==> src/rtl/al422_frame_writer.sv <==
// al422_frame_writer
//   Write-side front end for the AL422 frame FIFO. Takes a byte stream with
//   start-of-frame markers, resets the AL422 write pointer at every frame
//   start and writes exactly FRAME_BYTES bytes per frame through registered
//   WCK, /WE, /WRST and DI pins derived from the system clock.
//
// Ports
//   in_clk, in_rst   system clock, synchronous active-high reset
//   in_data          stream byte (opaque payload)
//   in_valid/in_sof  byte valid / byte is byte 0 of a frame
//   in_ready         registered ready
//   al422_data       AL422 DI bus
//   al422_wclk       AL422 WCK, half of in_clk, 50% duty
//   al422_we_n       AL422 /WE
//   al422_wrst_n     AL422 /WRST
//   frame_done       one-cycle pulse after the last byte of a frame is latched
//   err_short        one-cycle pulse when an SOF aborts an incomplete frame
//   err_drop         one-cycle pulse when a stray non-SOF byte is discarded
//   dbg_state        current FSM state (0 IDLE, 1 WRST, 2 WRITE, 3 DONE)
//
// Handshake: a byte transfers on a rising in_clk edge where in_valid and
// in_ready are both 1. The source holds in_valid, in_sof and in_data stable
// until that edge; in_ready never depends combinationally on the inputs.
module al422_frame_writer #(
    parameter int FRAME_BYTES = 8192,
    parameter int RST_WCK     = 2
) (
    input  logic       in_clk,
    input  logic       in_rst,
    input  logic [7:0] in_data,
    input  logic       in_valid,
    input  logic       in_sof,
    output logic       in_ready,
    output logic [7:0] al422_data,
    output logic       al422_wclk,
    output logic       al422_we_n,
    output logic       al422_wrst_n,
    output logic       frame_done,
    output logic       err_short,
    output logic       err_drop,
    output logic [1:0] dbg_state
);

    typedef enum logic [1:0] {
        S_IDLE  = 2'd0,
        S_WRST  = 2'd1,
        S_WRITE = 2'd2,
        S_DONE  = 2'd3
    } state_t;

    localparam logic [15:0] FRAME_LAST = 16'(FRAME_BYTES);
    localparam logic [3:0]  RST_RISES  = 4'(RST_WCK);

    state_t      state_q, state_d;
    logic        wclk_q, wclk_d;
    logic        we_n_q, we_n_d;
    logic        wrst_n_q, wrst_n_d;
    logic [7:0]  data_q, data_d;
    logic        ready_q, ready_d;
    logic        done_q, done_d;
    logic        short_q, short_d;
    logic        drop_q, drop_d;
    logic [15:0] cnt_q, cnt_d;
    logic [3:0]  rst_cnt_q, rst_cnt_d;
    logic [7:0]  hold_q, hold_d;
    logic        hold_full_q, hold_full_d;
    logic        accept;

    assign accept = in_valid & ready_q;

    always_comb begin
        state_d     = state_q;
        wclk_d      = ~wclk_q;
        we_n_d      = we_n_q;
        wrst_n_d    = wrst_n_q;
        data_d      = data_q;
        done_d      = 1'b0;
        short_d     = 1'b0;
        drop_d      = 1'b0;
        cnt_d       = cnt_q;
        rst_cnt_d   = rst_cnt_q;
        hold_d      = hold_q;
        hold_full_d = hold_full_q;

        // wclk_q=1 means this edge is a WCK falling edge (the only edge on
        // which DI and /WE may move); wclk_q=0 means WCK rises on this edge.
        case (state_q)
            S_IDLE: begin
                if (accept) begin
                    if (in_sof) begin
                        hold_d      = in_data;
                        hold_full_d = 1'b1;
                        rst_cnt_d   = 4'd0;
                        wrst_n_d    = 1'b0;
                        state_d     = S_WRST;
                    end else begin
                        drop_d = 1'b1;
                    end
                end
            end
            S_WRST: begin
                // Count WCK rises seen with /WRST already low; release on
                // the following falling edge so /WRST never moves with a rise.
                if (!wclk_q) begin
                    rst_cnt_d = rst_cnt_q + 4'd1;
                end else if (rst_cnt_q == RST_RISES) begin
                    wrst_n_d = 1'b1;
                    cnt_d    = 16'd0;
                    state_d  = S_WRITE;
                end
            end
            S_WRITE: begin
                if (cnt_q == FRAME_LAST) begin
                    // The last byte is latched by the rise on this edge.
                    if (!wclk_q) begin
                        done_d  = 1'b1;
                        state_d = S_DONE;
                    end
                end else if (wclk_q) begin
                    we_n_d = 1'b1;
                    if (hold_full_q) begin
                        data_d      = hold_q;
                        we_n_d      = 1'b0;
                        hold_full_d = 1'b0;
                        cnt_d       = cnt_q + 16'd1;
                    end else if (accept) begin
                        if (in_sof) begin
                            // Abort: the new SOF byte waits in the hold
                            // register while the pointer is reset again.
                            hold_d      = in_data;
                            hold_full_d = 1'b1;
                            short_d     = 1'b1;
                            rst_cnt_d   = 4'd0;
                            wrst_n_d    = 1'b0;
                            state_d     = S_WRST;
                        end else begin
                            data_d = in_data;
                            we_n_d = 1'b0;
                            cnt_d  = cnt_q + 16'd1;
                        end
                    end
                end
            end
            S_DONE: begin
                // DONE always lasts one cycle with WCK high, so this edge is
                // a falling edge and /WE can be released here.
                we_n_d  = 1'b1;
                state_d = S_IDLE;
            end
            default: state_d = S_IDLE;
        endcase

        // Accept in WRITE only for cycles where WCK will be high, so the
        // accepted byte is driven on the following falling edge.
        ready_d = (state_d == S_IDLE) ||
                  ((state_d == S_WRITE) && wclk_d && !hold_full_d &&
                   (cnt_d != FRAME_LAST));
    end

    always_ff @(posedge in_clk) begin
        if (in_rst) begin
            state_q     <= S_IDLE;
            wclk_q      <= 1'b0;
            we_n_q      <= 1'b1;
            wrst_n_q    <= 1'b1;
            data_q      <= 8'd0;
            ready_q     <= 1'b0;
            done_q      <= 1'b0;
            short_q     <= 1'b0;
            drop_q      <= 1'b0;
            cnt_q       <= 16'd0;
            rst_cnt_q   <= 4'd0;
            hold_q      <= 8'd0;
            hold_full_q <= 1'b0;
        end else begin
            state_q     <= state_d;
            wclk_q      <= wclk_d;
            we_n_q      <= we_n_d;
            wrst_n_q    <= wrst_n_d;
            data_q      <= data_d;
            ready_q     <= ready_d;
            done_q      <= done_d;
            short_q     <= short_d;
            drop_q      <= drop_d;
            cnt_q       <= cnt_d;
            rst_cnt_q   <= rst_cnt_d;
            hold_q      <= hold_d;
            hold_full_q <= hold_full_d;
        end
    end

    assign in_ready     = ready_q;
    assign al422_data   = data_q;
    assign al422_wclk   = wclk_q;
    assign al422_we_n   = we_n_q;
    assign al422_wrst_n = wrst_n_q;
    assign frame_done   = done_q;
    assign err_short    = short_q;
    assign err_drop     = drop_q;
    assign dbg_state    = state_q;

endmodule
==> config.mk <==
export PLATFORM = ihp-sg13g2
export DESIGN_NAME = al422_frame_writer
export DESIGN_NICKNAME = d
export VERILOG_FILES = /design/src/rtl/al422_frame_writer.sv
export SDC_FILE = /design/constraint.sdc
export NUM_CORES = 1
export LEC_CHECK = 0
export BUFFER_PORTS_ARGS = -buffer_cell sg13g2_buf_4
export CAP_MARGIN = 10
export CORE_ASPECT_RATIO = 1.1
export CORE_UTILIZATION = 46
export CTS_CLUSTER_DIAMETER = 200
export DETAILED_ROUTE_END_ITERATION = 10
export PLACE_DENSITY_LB_ADDON = 0.05
export SLEW_MARGIN = 40
export SYNTH_ARGS = -nofsm -noshare
export SYNTH_HDL_FRONTEND = slang
export SYNTH_SLANG_ARGS = --single-unit
==> constraint.sdc <==
create_clock -name in_clk -period 2.6 [get_ports in_clk]
set_input_delay 0.13 -clock in_clk [delete_from_list [all_inputs] [get_ports in_clk]]
set_output_delay 0.13 -clock in_clk [all_outputs]
set_load 0.02 [all_outputs]
### After elaboration in Yosys (flattened, before gate mapping)

Cells that the tools add are included.

| operators by class | value |
|---|---|
| reduce and logical (&&, ||, !) cells | 19 |
| equal/unequal tests | 14 |
| bitwise gates (word level) | 6 |
| mux-type cells | 56 |
| $add $sub $neg | 2 |

Operator list:

| kind | count |
|---|---|
| 16-bit 2-to-1 mux | 7 |
| 8-bit 2-to-1 mux | 8 |
| 16-bit one-hot mux with 2 select lines | 1 |
| 4-bit 2-to-1 mux | 6 |
| 1-bit 2-to-1 mux | 20 |
| 16-bit by 1-bit adder with 16-bit output, second input constant | 1 |
| 16-bit by 14-bit equality test with 1-bit output, second input constant | 1 |
| 2-bit 2-to-1 mux | 8 |
| 16-bit by 14-bit != test with 1-bit output, second input constant | 1 |
| 8-bit one-hot mux with 2 select lines | 1 |
| 2-bit != test, second input constant | 6 |
| 4-bit one-hot mux with 3 select lines | 1 |
| 5-bit AND reduction | 2 |
| 2-bit one-hot mux with 4 select lines | 1 |
| 2-bit equality test, second input constant | 3 |
| 6-bit AND reduction | 1 |
| 2-bit nonzero test | 3 |
| 3-bit OR reduction | 2 |
| 1-bit NOT | 5 |
| 4-bit by 1-bit adder with 4-bit output, second input constant | 1 |
| 4-bit by 2-bit equality test with 1-bit output, second input constant | 1 |
| 2-bit zero test | 2 |
| 1-bit one-hot mux with 2 select lines | 2 |
| 4-bit AND reduction | 1 |
| 10 further kinds | 12 |

| storage, ports and cells | value |
|---|---|
| output and inout bits | 17 |
| logic and storage cells | 110 |
| bits of input ports | 12 |
| bits in registers | 46 |

### Depth between registers and ports, before layout

Gate-level depths: netlist of run 1.

| logic depth | value |
|---|---|
| word-level depth | 11 |
| depth in mapped cells | 7 |
| mapped depth without buffers | 5 |

### Worst setup path after synthesis of run 1

Ideal clock, no wire load.

| path | value |
|---|---|
| path type | register to register |
| start point | register state_q[0], in the netlist dbg_state[0] |
| end point | register cnt_q[15] |
| path buffers | 1 |
| path slack | 1321 ps |
| data required time | 2473 ps |
| clock period less this slack | 1279 ps |
| cell stages (with the launch flop) | 7 |
| setup time | 127 ps |
| arrival time | 1152 ps |
| path through | dfrbpq_1 -> buf_8 -> nand3b_1 -> nor4_2 -> nand4_1 -> or4_1 -> o21ai_1 |

| between the ends | value |
|---|---|
| cells in the longest elaborated chain, start to end | 2 |
| elaborated cells between the ends (all ways) | 3 |
| classes of those cells | eq/ne (2); mux (1) |

Ends and longest elaborated chain:

| item | RTL line | text |
|---|---|---|
| start: declaration | 54 | `state_t state_q, state_d;` |
| start signal: assignment | 176 | `state_q <= state_d;` |
| 2-bit equality test / 2-bit by 1-bit equality test with 1-bit output (equally long branches) | 87 | `case (state_q)` |
| 16-bit one-hot mux with 2 select lines (*) | 87 |  |
| end signal: assignment | 185 | `cnt_q <= cnt_d;` |
| end: declaration | 63 | `logic [15:0] cnt_q, cnt_d;` |

Every way passes the cells marked *; elsewhere a longest branch is shown, timed or not.
A chain may end at the register's enable or synchronous reset.

### Final worst setup path of run 1

| path | value |
|---|---|
| start point | register cnt_q[9] |
| end point | register data_q[1], in the netlist al422_data[1] |

| between the ends | value |
|---|---|
| cells in the longest elaborated chain, start to end | 3 |

Ends and longest elaborated chain:

| item | RTL line | text |
|---|---|---|
| 16-bit by 14-bit equality test with 1-bit output | 113 | `if (cnt_q == FRAME_LAST) begin` |
| 1-bit NOT (no source line) | n/a |  |
| 5-bit AND reduction (no source line) | n/a |  |
| end signal: assignment | 180 | `data_q <= data_d;` |
| end: declaration | 58 | `logic [7:0] data_q, data_d;` |

No other way between the ends.

==> qor.csv, run 1 <==
stage,metric,value,unit
global_route,number of global-route vias before repair,2378,
sta,Tightest Pin Transition,0.465,ns
sta,Setup-failing EPs final,0,
worst_hold_path,Hold Path Class,input port to flop,
sta,Slew HR,0.815,
floorplanning,core area,9800,sq um
global_route,largest net degree at the start of global routing,9,
job,Max Cap Viol,0,
final_layout,final layout net count,414,
critical_path,CP Buf/Inv Count,2,
route,DRC,0,
global_route,overflow left after global routing,0,
route,Antenna Nets Post-Route,0,
worst_hold_path,cell depth of the worst hold path,3,
critical_path,R2R depth,7,
placed_design,DP Area,5470,sq um
route,initial drt markers,162,
route,vias,2295,
logic_synthesis,Synth Flop Type,dfrbpq_1,
logic_synthesis,area share of the largest cell type after synthesis,0.479,
global_route,Metal2 Use GR,0.161,
logic_synthesis,largest cells by area after synthesis,"dfrbpq_1 48%, nand3_1 7.9%, nor2b_1 5.0%, and2_1 4.2%, o21ai_1 4.1%",
global_route,All-Layer GR Usage,0.0660,
critical_path,worst-path maximum fanout,8,
logic_synthesis,Cells after Synth,310,
global_route,GRT busiest layer,Metal2,
cts,CTS sink cnt,46,
route,vias per cell,5.71,
floorplanning,Starting Density,0.480,
global_route,Metal4 Usage GRT,0,
critical_path,"delay-heaviest family, CP",simple AND/OR/NAND/NOR gates,
placed_design,# port buffers,28,
route,drt wl/cell,21.0,um
sta,Final Hold Viols,0,
floorplanning,Die X,131,um
final_layout,most frequent cells in the layout,"46 x dfrbpq_1, 46 x tiehi, 41 x nand3_1",
sta,Hold Worst Slack,0.138,ns
logic_synthesis,Mapped Area,4700,sq um
sta,Final period util,0.579,
cts,CTS H-tree lvls,3,
final_layout,Fillers,564,
final_layout,"Core Util, Final",0.573,
sta,Period minus WS final,1.51,ns
critical_path,Setup CP Type,flop to flop,
final_layout,n_diodes,0,
cts,Clock Latency Late Sink,0.23,ns
final_layout,share of post-route cells with drive strength above 1,0.107,
cts,clock transition at the registers of the reported paths,0.05,ns
sta,Worst Skew,0.00721,ns
floorplanning,FP Rows,27,
power,Power per Cell Area,238,nW/um^2
critical_path,type of element capturing the critical path,flop,
critical_path,Worst path most repeated cell,buf_1,
critical_path,crit-path cells,nor4_1 > and4_1 > a221oi_1 > buf_1 > buf_1 > and2_1 > nor3_1,
floorplanning,num tapcells,0,
placed_design,HPWL after detailed placement,6.54,mm
sta,Max Fclk,664,MHz
status,outcome,completed,
floorplanning,# IOs,29,
critical_path,Crit path largest cell delay,0.31,ns
placed_design,Placer Congestion,0.482,
power,VDD IR max,1.95,mV
critical_path,Crit-path slowest cell,nor4_1,
cts,CTS Hold Buffers Added,0,
logic_synthesis,largest area contributor in the netlist,dfrbpq_1,
final_layout,area grow syn2layout,19.3,%
logic_synthesis,sequential share of the synthesized area,0.479,
route,number of detailed-route iterations in the first pass,4,
critical_path,Startpoint Class,flop,
logic_synthesis,number of synthesized register bits,46,
critical_path,Worst Path Required,2.70,ns
critical_path,Critical Path Stages,7,
sta,total negative slack,0,ns
floorplanning,Die Area,18500,sq um
route,Routed WL,8.46,mm
cts,Root Buffer,buf_4,
power,Leak,282,nW
global_route,global-route wire length before repair,13.8,mm
global_route,antenna violations before repair,0,
cts,CTS tree,built,
logic_synthesis,synthesized area per cell,15.2,sq um
floorplanning,die height,141,um
cts,post_cts resized,0,
logic_synthesis,post-synth cell types,34,
placed_design,placed insts,391,
cts,clk buf depth,2,
final_layout,Final Non-Filler Cells,402,
critical_path,arrival time worst endpoint,1.60,ns
cts,setup bufs post-CTS,0,
sta,max-slew violation count,0,
final_layout,Final Cell Area,5610,sq um
logic_synthesis,Yosys warnings,1,
cts,Num CTS Buffers,9,
sta,RSZ-0062 raised after global routing,no,
sta,max-fanout violation count,0,
global_route,GRT Metal3 Usage,0.110,
[worst paths after layout]
| check | start | to | slack [ns] |
|---|---|---|---|
| setup / recovery | cnt_q[9]$_SDFF_PP0_ | al422_data[1]$_SDFFE_PP0P_ | 1.09 |
| hold / removal | in_valid | err_drop$_SDFF_PP0_ | 0.14 |
| setup reg to reg | cnt_q[9]$_SDFF_PP0_ | al422_data[1]$_SDFFE_PP0P_ | 1.09 |
| hold reg to reg | al422_wrst_n$_SDFFE_PP1P_ | al422_wrst_n$_SDFFE_PP1P_ | 0.31 |
[per-layer routing]
metal / part of all wire / wire [um] / up-vias
Metal1: - / - / 1252
Metal2: 0.49 / 4180 / 1006
Metal5: 0.0039 / 33 / -
Metal3: 0.48 / 4060 / 35
Metal4: 0.023 / 193 / 2
[Yosys cell counts, types with 2 or more instances]
cell type,count
and3_1,2
nor3_1,11
o21ai_1,21
or2_1,4
a21oi_1,10
buf_1,10
nand4_1,10
dfrbpq_1,46
and2_1,22
or3_1,2
nand3_1,41
nand2_1,19
nor2_1,25
and4_1,2
nor2b_1,26
buf_2,4
a22oi_1,10
nand3b_1,4
inv_1,10
mux2_1,2
nor4_1,7
nor4_2,2
xor2_1,3
nand2b_1,7
[state kept, by name, summed over array words and instances (netlist names)]
signal and count:
hold_q 8, err_drop 1, dbg_state 2, err_short 1, in_ready 1, al422_wclk 1, frame_done 1, al422_we_n 1
rst_cnt_q 4, cnt_q 16, al422_wrst_n 1, hold_full_q 1, al422_data 8
[report_power, final]
group | switching (W) | internal, W
Clock | 0.000157 | 0.000130
Sequential | 0.00000535 | 0.000964
Combinational | 0.0000493 | 0.0000326
[tightest hold or removal path, stage by stage]
cell and delay [ns]:
buf_4 0.06, nand3b_1 0.07, nor4_1 0.06
[cell families (layout without fill, tap and decap cells)]
kind of cell / count (synthesis) / after routing / share of synthesized area
AOI/OAI and AO/OA: 44 / 44 / 0.0917
and+or+nand+nor: 187 / 187 / 0.366
muxes: 2 / 2 / 0.00772
DFF: 46 / 46 / 0.479
other: 1 / 46 / 0.00154
xor gates and xnor gates: 4 / 4 / 0.0123
buffers and inverters: 26 / 73 / 0.0413
[metrics by stage]
stage / power (W) / worst slack (ns)
after floorplan: 0.00103 / 1.32
after global placement: 0.00106 / 1.17
after detailed placement: 0.00106 / 1.11
after CTS: 0.00135 / 1.10
after global routing: 0.00138 / 0.953
final: 0.00134 / 1.09
[layout make-up]
cell class	instances	area, sq um	area share
Timing Repair Buffer	51	573	0.102
Tie cell	46	334	0.0595
Inverter	11	61.7	0.0110
Clock buffer	9	131	0.0233
Multi-Input combinational cell	237	2250	0.401
Sequential cell	46	2250	0.402
Clock inverter	2	10.9	0.00194
No activity file was read; power rests on OpenSTA's default activity.
==> run 2, diff against run 1 <==
==> constraint.sdc (replaced) <==
create_clock -name in_clk -period 1.5 [get_ports in_clk]
set_input_delay 0.075 -clock in_clk [delete_from_list [all_inputs] [get_ports in_clk]]
set_output_delay 0.075 -clock in_clk [all_outputs]
set_load 0.02 [all_outputs]
==> qor.csv, run 2 (synthesized netlist as in run 1, its figures left out) <==
stage,metric,value,unit
power,Leak,272,nW
route,number of detailed-route iterations in the first pass,4,
placed_design,HPWL after detailed placement,6.97,mm
cts,CTS tree,built,
cts,CTS sink cnt,46,
route,initial drt markers,126,
final_layout,footprint of the multi-input gates,2260,sq um
critical_path,RR Endpoint,al422_data[6]$_SDFFE_PP0P_,
final_layout,Largest register FFs,16,
final_layout,most frequent cells in the layout,"46 x dfrbpq_1, 46 x tiehi, 41 x nand3_1",
global_route,global-route wire length before repair,14.6,mm
cts,clock transition at the registers of the reported paths,0.05,ns
final_layout,final layout net count,425,
critical_path,crit-path cells,nand4_1 > a221oi_1 > buf_1 > buf_1 > nor2_1 > nor3_1,
floorplanning,Die X,131,um
route,drt wl/cell,21.6,um
sta,Slew HR,0.872,
worst_hold_path,Hold Startpoint,in_valid,
placed_design,Placer Congestion,0.483,
critical_path,R2R depth,6,
placed_design,# port buffers,28,
route,DRC,0,
final_layout,n_diodes,0,
cts,Num CTS Buffers,9,
worst_hold_path,WHS Endpoint,err_drop$_SDFF_PP0_,
cts,Root Buffer,buf_4,
worst_hold_path,cell depth of the worst hold path,3,
route,vias,2351,
final_layout,share of post-route cells with drive strength above 1,0.107,
final_layout,register cell area after layout,2250,sq um
sta,max-slew violation count,0,
job,Max Cap Viol,0,
final_layout,area grow syn2layout,21.3,%
route,wire length on Metal2,4.48,mm
cts,clk buf depth,2,
route,vias per cell,5.69,
floorplanning,core area,9800,sq um
route,Antenna Nets Post-Route,0,
placed_design,placed insts,402,
cts,CTS H-tree lvls,3,
route,Metal3 WL,4.25,mm
worst_hold_path,Hold Path Class,input port to flop,
floorplanning,num tapcells,0,
critical_path,type of element capturing the critical path,flop,
sta,Max Fclk,761,MHz
global_route,All-Layer GR Usage,0.0702,
global_route,largest net degree at the start of global routing,9,
critical_path,Worst Path Required,1.59,ns
critical_path,Crit path largest cell delay,0.27,ns
sta,Setup-failing EPs final,0,
critical_path,Worst path most repeated cell,buf_1,
route,Routed WL,8.92,mm
cts,Clock Latency Late Sink,0.23,ns
critical_path,worst-path maximum fanout,8,
floorplanning,Die Area,18500,sq um
sta,RSZ-0062 raised after global routing,no,
sta,Final Hold Viols,0,
critical_path,R2R setup slack,0.19,ns
sta,total negative slack,0,ns
global_route,number of global-route vias before repair,2449,
cts,setup bufs post-CTS,0,
critical_path,Startpoint Class,flop,
route,Metal4 Wirelength,186,um
critical_path,crit path launch,al422_wclk$_SDFF_PP0_,
critical_path,Setup CP Type,flop to flop,
power,Power per Cell Area,408,nW/um^2
final_layout,largest register by flop count,cnt_q,
sta,Period minus WS final,1.31,ns
final_layout,Final Non-Filler Cells,413,
final_layout,Fillers,578,
floorplanning,Starting Density,0.480,
global_route,overflow left after global routing,0,
critical_path,arrival time worst endpoint,1.40,ns
sta,max-fanout violation count,0,
floorplanning,FP Rows,27,
sta,Final period util,0.876,
global_route,antenna violations before repair,0,
floorplanning,# IOs,29,
sta,Worst Skew,0.00715,ns
critical_path,Crit-path slowest cell,dfrbpq_1,
status,outcome,completed,
critical_path,worst reg2reg path startpoint,al422_wclk$_SDFF_PP0_,
sta,Tightest Pin Transition,0.322,ns
floorplanning,die height,141,um
power,VDD IR max,5.90,mV
run 2: worst max-delay path: cells and delay by family (launching register included):
kind,cells,cell delay (ns)
AOI/OAI and AO/OA,1,0.24
buffers and inverters,2,0.30
DFF,1,0.27
and+or+nand+nor,3,0.37
run 2: routing by layer:
layer | GRT usage | part of all wire | vias to the layer above
Metal2 | 0.171 | 0.50 | 1034
Metal3 | 0.117 | 0.48 | 37
Metal4 | 0 | 0.021 | 0
Metal5 | 0 | 0 | -
Metal1 | - | - | 1280
run 2: how the worst max path moves through the flow:
stage / to
finish: al422_data[6]$_SDFFE_PP0P_
floorplan: cnt_q[15]$_SDFF_PP0_
global route: al422_data[6]$_SDFFE_PP0P_
CTS: al422_data[6]$_SDFFE_PP0P_
global placement: al422_data[4]$_SDFFE_PP0P_
detailed placement: al422_data[6]$_SDFFE_PP0P_
run 2: timing repair:
item / 4_1_cts / 5_1_grt
gates resized for setup: 0 / 1
hold buffers: 0 / 0
endpoints found under the setup margin: 0 / 3
run 2: power by group:
group          internal [W]  switching, W
clock network      0.000225      0.000273
logic             0.0000586     0.0000854
registers           0.00167     0.0000119
total               0.00195      0.000370
run 2: metrics by stage:
step	power, W	util	hold WS (ns)	area (sq um)	worst slack (ns)
global route	0.00241	0.582	0.0771	5700	0.0444
global placement	0.00184	0.566	0.295	5550	0.125
floorplan	0.00179	-	0.196	5030	0.221
CTS	0.00234	0.581	0.0737	5690	0.0704
detailed placement	0.00185	0.566	0.302	5550	0.0820
finish	0.00232	0.582	0.0942	5700	0.186
run 2: cell type report:
cell class | count | area share
clock buffer | 9 | 0.0229
inverter | 11 | 0.0108
sequential | 46 | 0.395
clock inverter | 2 | 0.00191
timing repair buffer | 62 | 0.115
tie | 46 | 0.0585
multi-input combinational | 237 | 0.396
==> run 3, diff against run 2 <==
==> constraint.sdc (replaced) <==
create_clock -name in_clk -period 1.3 [get_ports in_clk]
set_input_delay 0.065 -clock in_clk [delete_from_list [all_inputs] [get_ports in_clk]]
set_output_delay 0.065 -clock in_clk [all_outputs]
set_load 0.02 [all_outputs]
==> qor.csv, run 3 (synthesized netlist as in run 1, its figures left out) <==
stage,metric,value,unit
status,outcome,completed,
critical_path,Setup CP Type,flop to flop,
cts,clock transition at the registers of the reported paths,0.05,ns
global_route,largest net degree at the start of global routing,9,
job,Max Cap Viol,0,
sta,Final period util,0.910,
final_layout,"commonest non-fill, non-tap cell in the layout",tiehi,
cts,CTS H-tree lvls,3,
sta,RSZ-0062 raised after global routing,no,
cts,Clock Latency Late Sink,0.23,ns
route,initial drt markers,172,
sta,Period minus WS final,1.18,ns
global_route,All-Layer GR Usage,0.0699,
cts,Root Buffer,buf_4,
route,Antenna Nets Post-Route,0,
cts,CTS sink cnt,46,
floorplanning,die height,141,um
floorplanning,FP Rows,27,
final_layout,most frequent cells in the layout,"46 x tiehi, 44 x dfrbpq_1, 41 x nand3_1",
route,vias,2381,
sta,Tightest Pin Transition,0.252,ns
sta,Setup-failing EPs final,0,
critical_path,type of element capturing the critical path,flop,
cts,Num CTS Buffers,9,
power,VDD IR max,5.38,mV
critical_path,Worst Path Required,1.41,ns
final_layout,n_diodes,0,
critical_path,crit path launch,in_ready$_SDFF_PP0_,
route,Routed WL,9.06,mm
floorplanning,# IOs,29,
sta,Final Hold Viols,0,
final_layout,Largest register FFs,16,
floorplanning,core area,9800,sq um
final_layout,"Core Util, Final",0.594,
final_layout,largest register by flop count,cnt_q,
power,Total Power,0.00268,W
critical_path,Startpoint Class,flop,
power,Leak,267,nW
sta,Max Fclk,845,MHz
final_layout,share of post-route cells with drive strength above 1,0.132,
critical_path,arrival time worst endpoint,1.29,ns
final_layout,area grow syn2layout,23.8,%
route,vias per cell,5.62,
cts,clk buf depth,2,
placed_design,HPWL after detailed placement,6.84,mm
global_route,global-route wire length before repair,14.6,mm
floorplanning,num tapcells,0,
sta,Worst Skew,0.00448,ns
floorplanning,Die X,131,um
floorplanning,Die Area,18500,sq um
power,Power per Cell Area,461,nW/um^2
sta,total negative slack,0,ns
global_route,number of global-route vias before repair,2433,
placed_design,Placer Congestion,0.486,
worst_hold_path,Hold Path Class,input port to flop,
critical_path,worst reg2reg path startpoint,in_ready$_SDFF_PP0_,
sta,Slew HR,0.899,
worst_hold_path,Hold Startpoint,in_valid,
global_route,overflow left after global routing,0,
cts,CTS tree,built,
critical_path,R2R setup slack,0.12,ns
sta,max-slew violation count,0,
final_layout,final layout net count,436,
critical_path,worst-path maximum fanout,4,
placed_design,# port buffers,28,
route,number of detailed-route iterations in the first pass,4,
sta,max-fanout violation count,0,
floorplanning,Starting Density,0.480,
route,DRC,0,
global_route,antenna violations before repair,0,
route,drt wl/cell,21.4,um
## run 3: per-layer routing
| layer | GRT usage | vias up | wire length (um) |
|---|---|---|---|
| Metal1 | - | 1300 | - |
| Metal2 | 0.166 | 1041 | 4590 |
| Metal3 | 0.118 | 40 | 4290 |
| Metal4 | 0.00181 | 0 | 170 |
| Metal5 | 0 | - | 0 |
## run 3: area by class of cell
cell class | count | area, sq um
Clock buffer | 9 | 131
Clock inverter | 2 | 10.9
Fill cell | 573 | 3980
Inverter | 11 | 61.7
Multi-Input combinational cell | 237 | 2280
Sequential cell | 46 | 2260
Tie cell | 46 | 334
Timing Repair Buffer | 73 | 746
## run 3: repair_timing
item,in CTS,in global routing
hold buffers,0,0
pin swaps,0,5
endpoints found under the setup margin,1,15
resized for setup,1,8
setup buffers,0,4
## run 3: path summary, 6_finish.rpt
check,to,cells past startpoint
max,rst_cnt_q[0]$_SDFFE_PP0P_,6
min,err_drop$_SDFF_PP0_,3
max reg2reg,rst_cnt_q[0]$_SDFFE_PP0P_,6
min reg2reg,al422_wrst_n$_SDFFE_PP1P_,2
## run 3: worst max-delay path: stages, from the launching register on
cell	delay, ns
dfrbpq_1	0.24
nand3_1	0.13
buf_1	0.10
or3_1	0.15
or2_2	0.14
o21ai_1	0.19
o21ai_1	0.11
## run 3: power breakdown
group | total (W) | internal [W] | switching (W)
Sequential | 0.00194 | 0.00193 | 0.0000127
Combinational | 0.000171 | 0.0000704 | 0.000101
Clock | 0.000573 | 0.000259 | 0.000314
## run 3: per-stage QoR
step,hold WS (ns),instance area (sq um),std cells,setup slack [ns]
after floorplan,0.186,5030,355,0.0215
after detailed placement,0.298,5610,409,-0.00606
final,0.0566,5820,424,0.116
after global placement,0.298,5610,409,0.0703
after global routing,0.0529,5820,424,0.00430
after CTS,0.0534,5760,420,0.0388
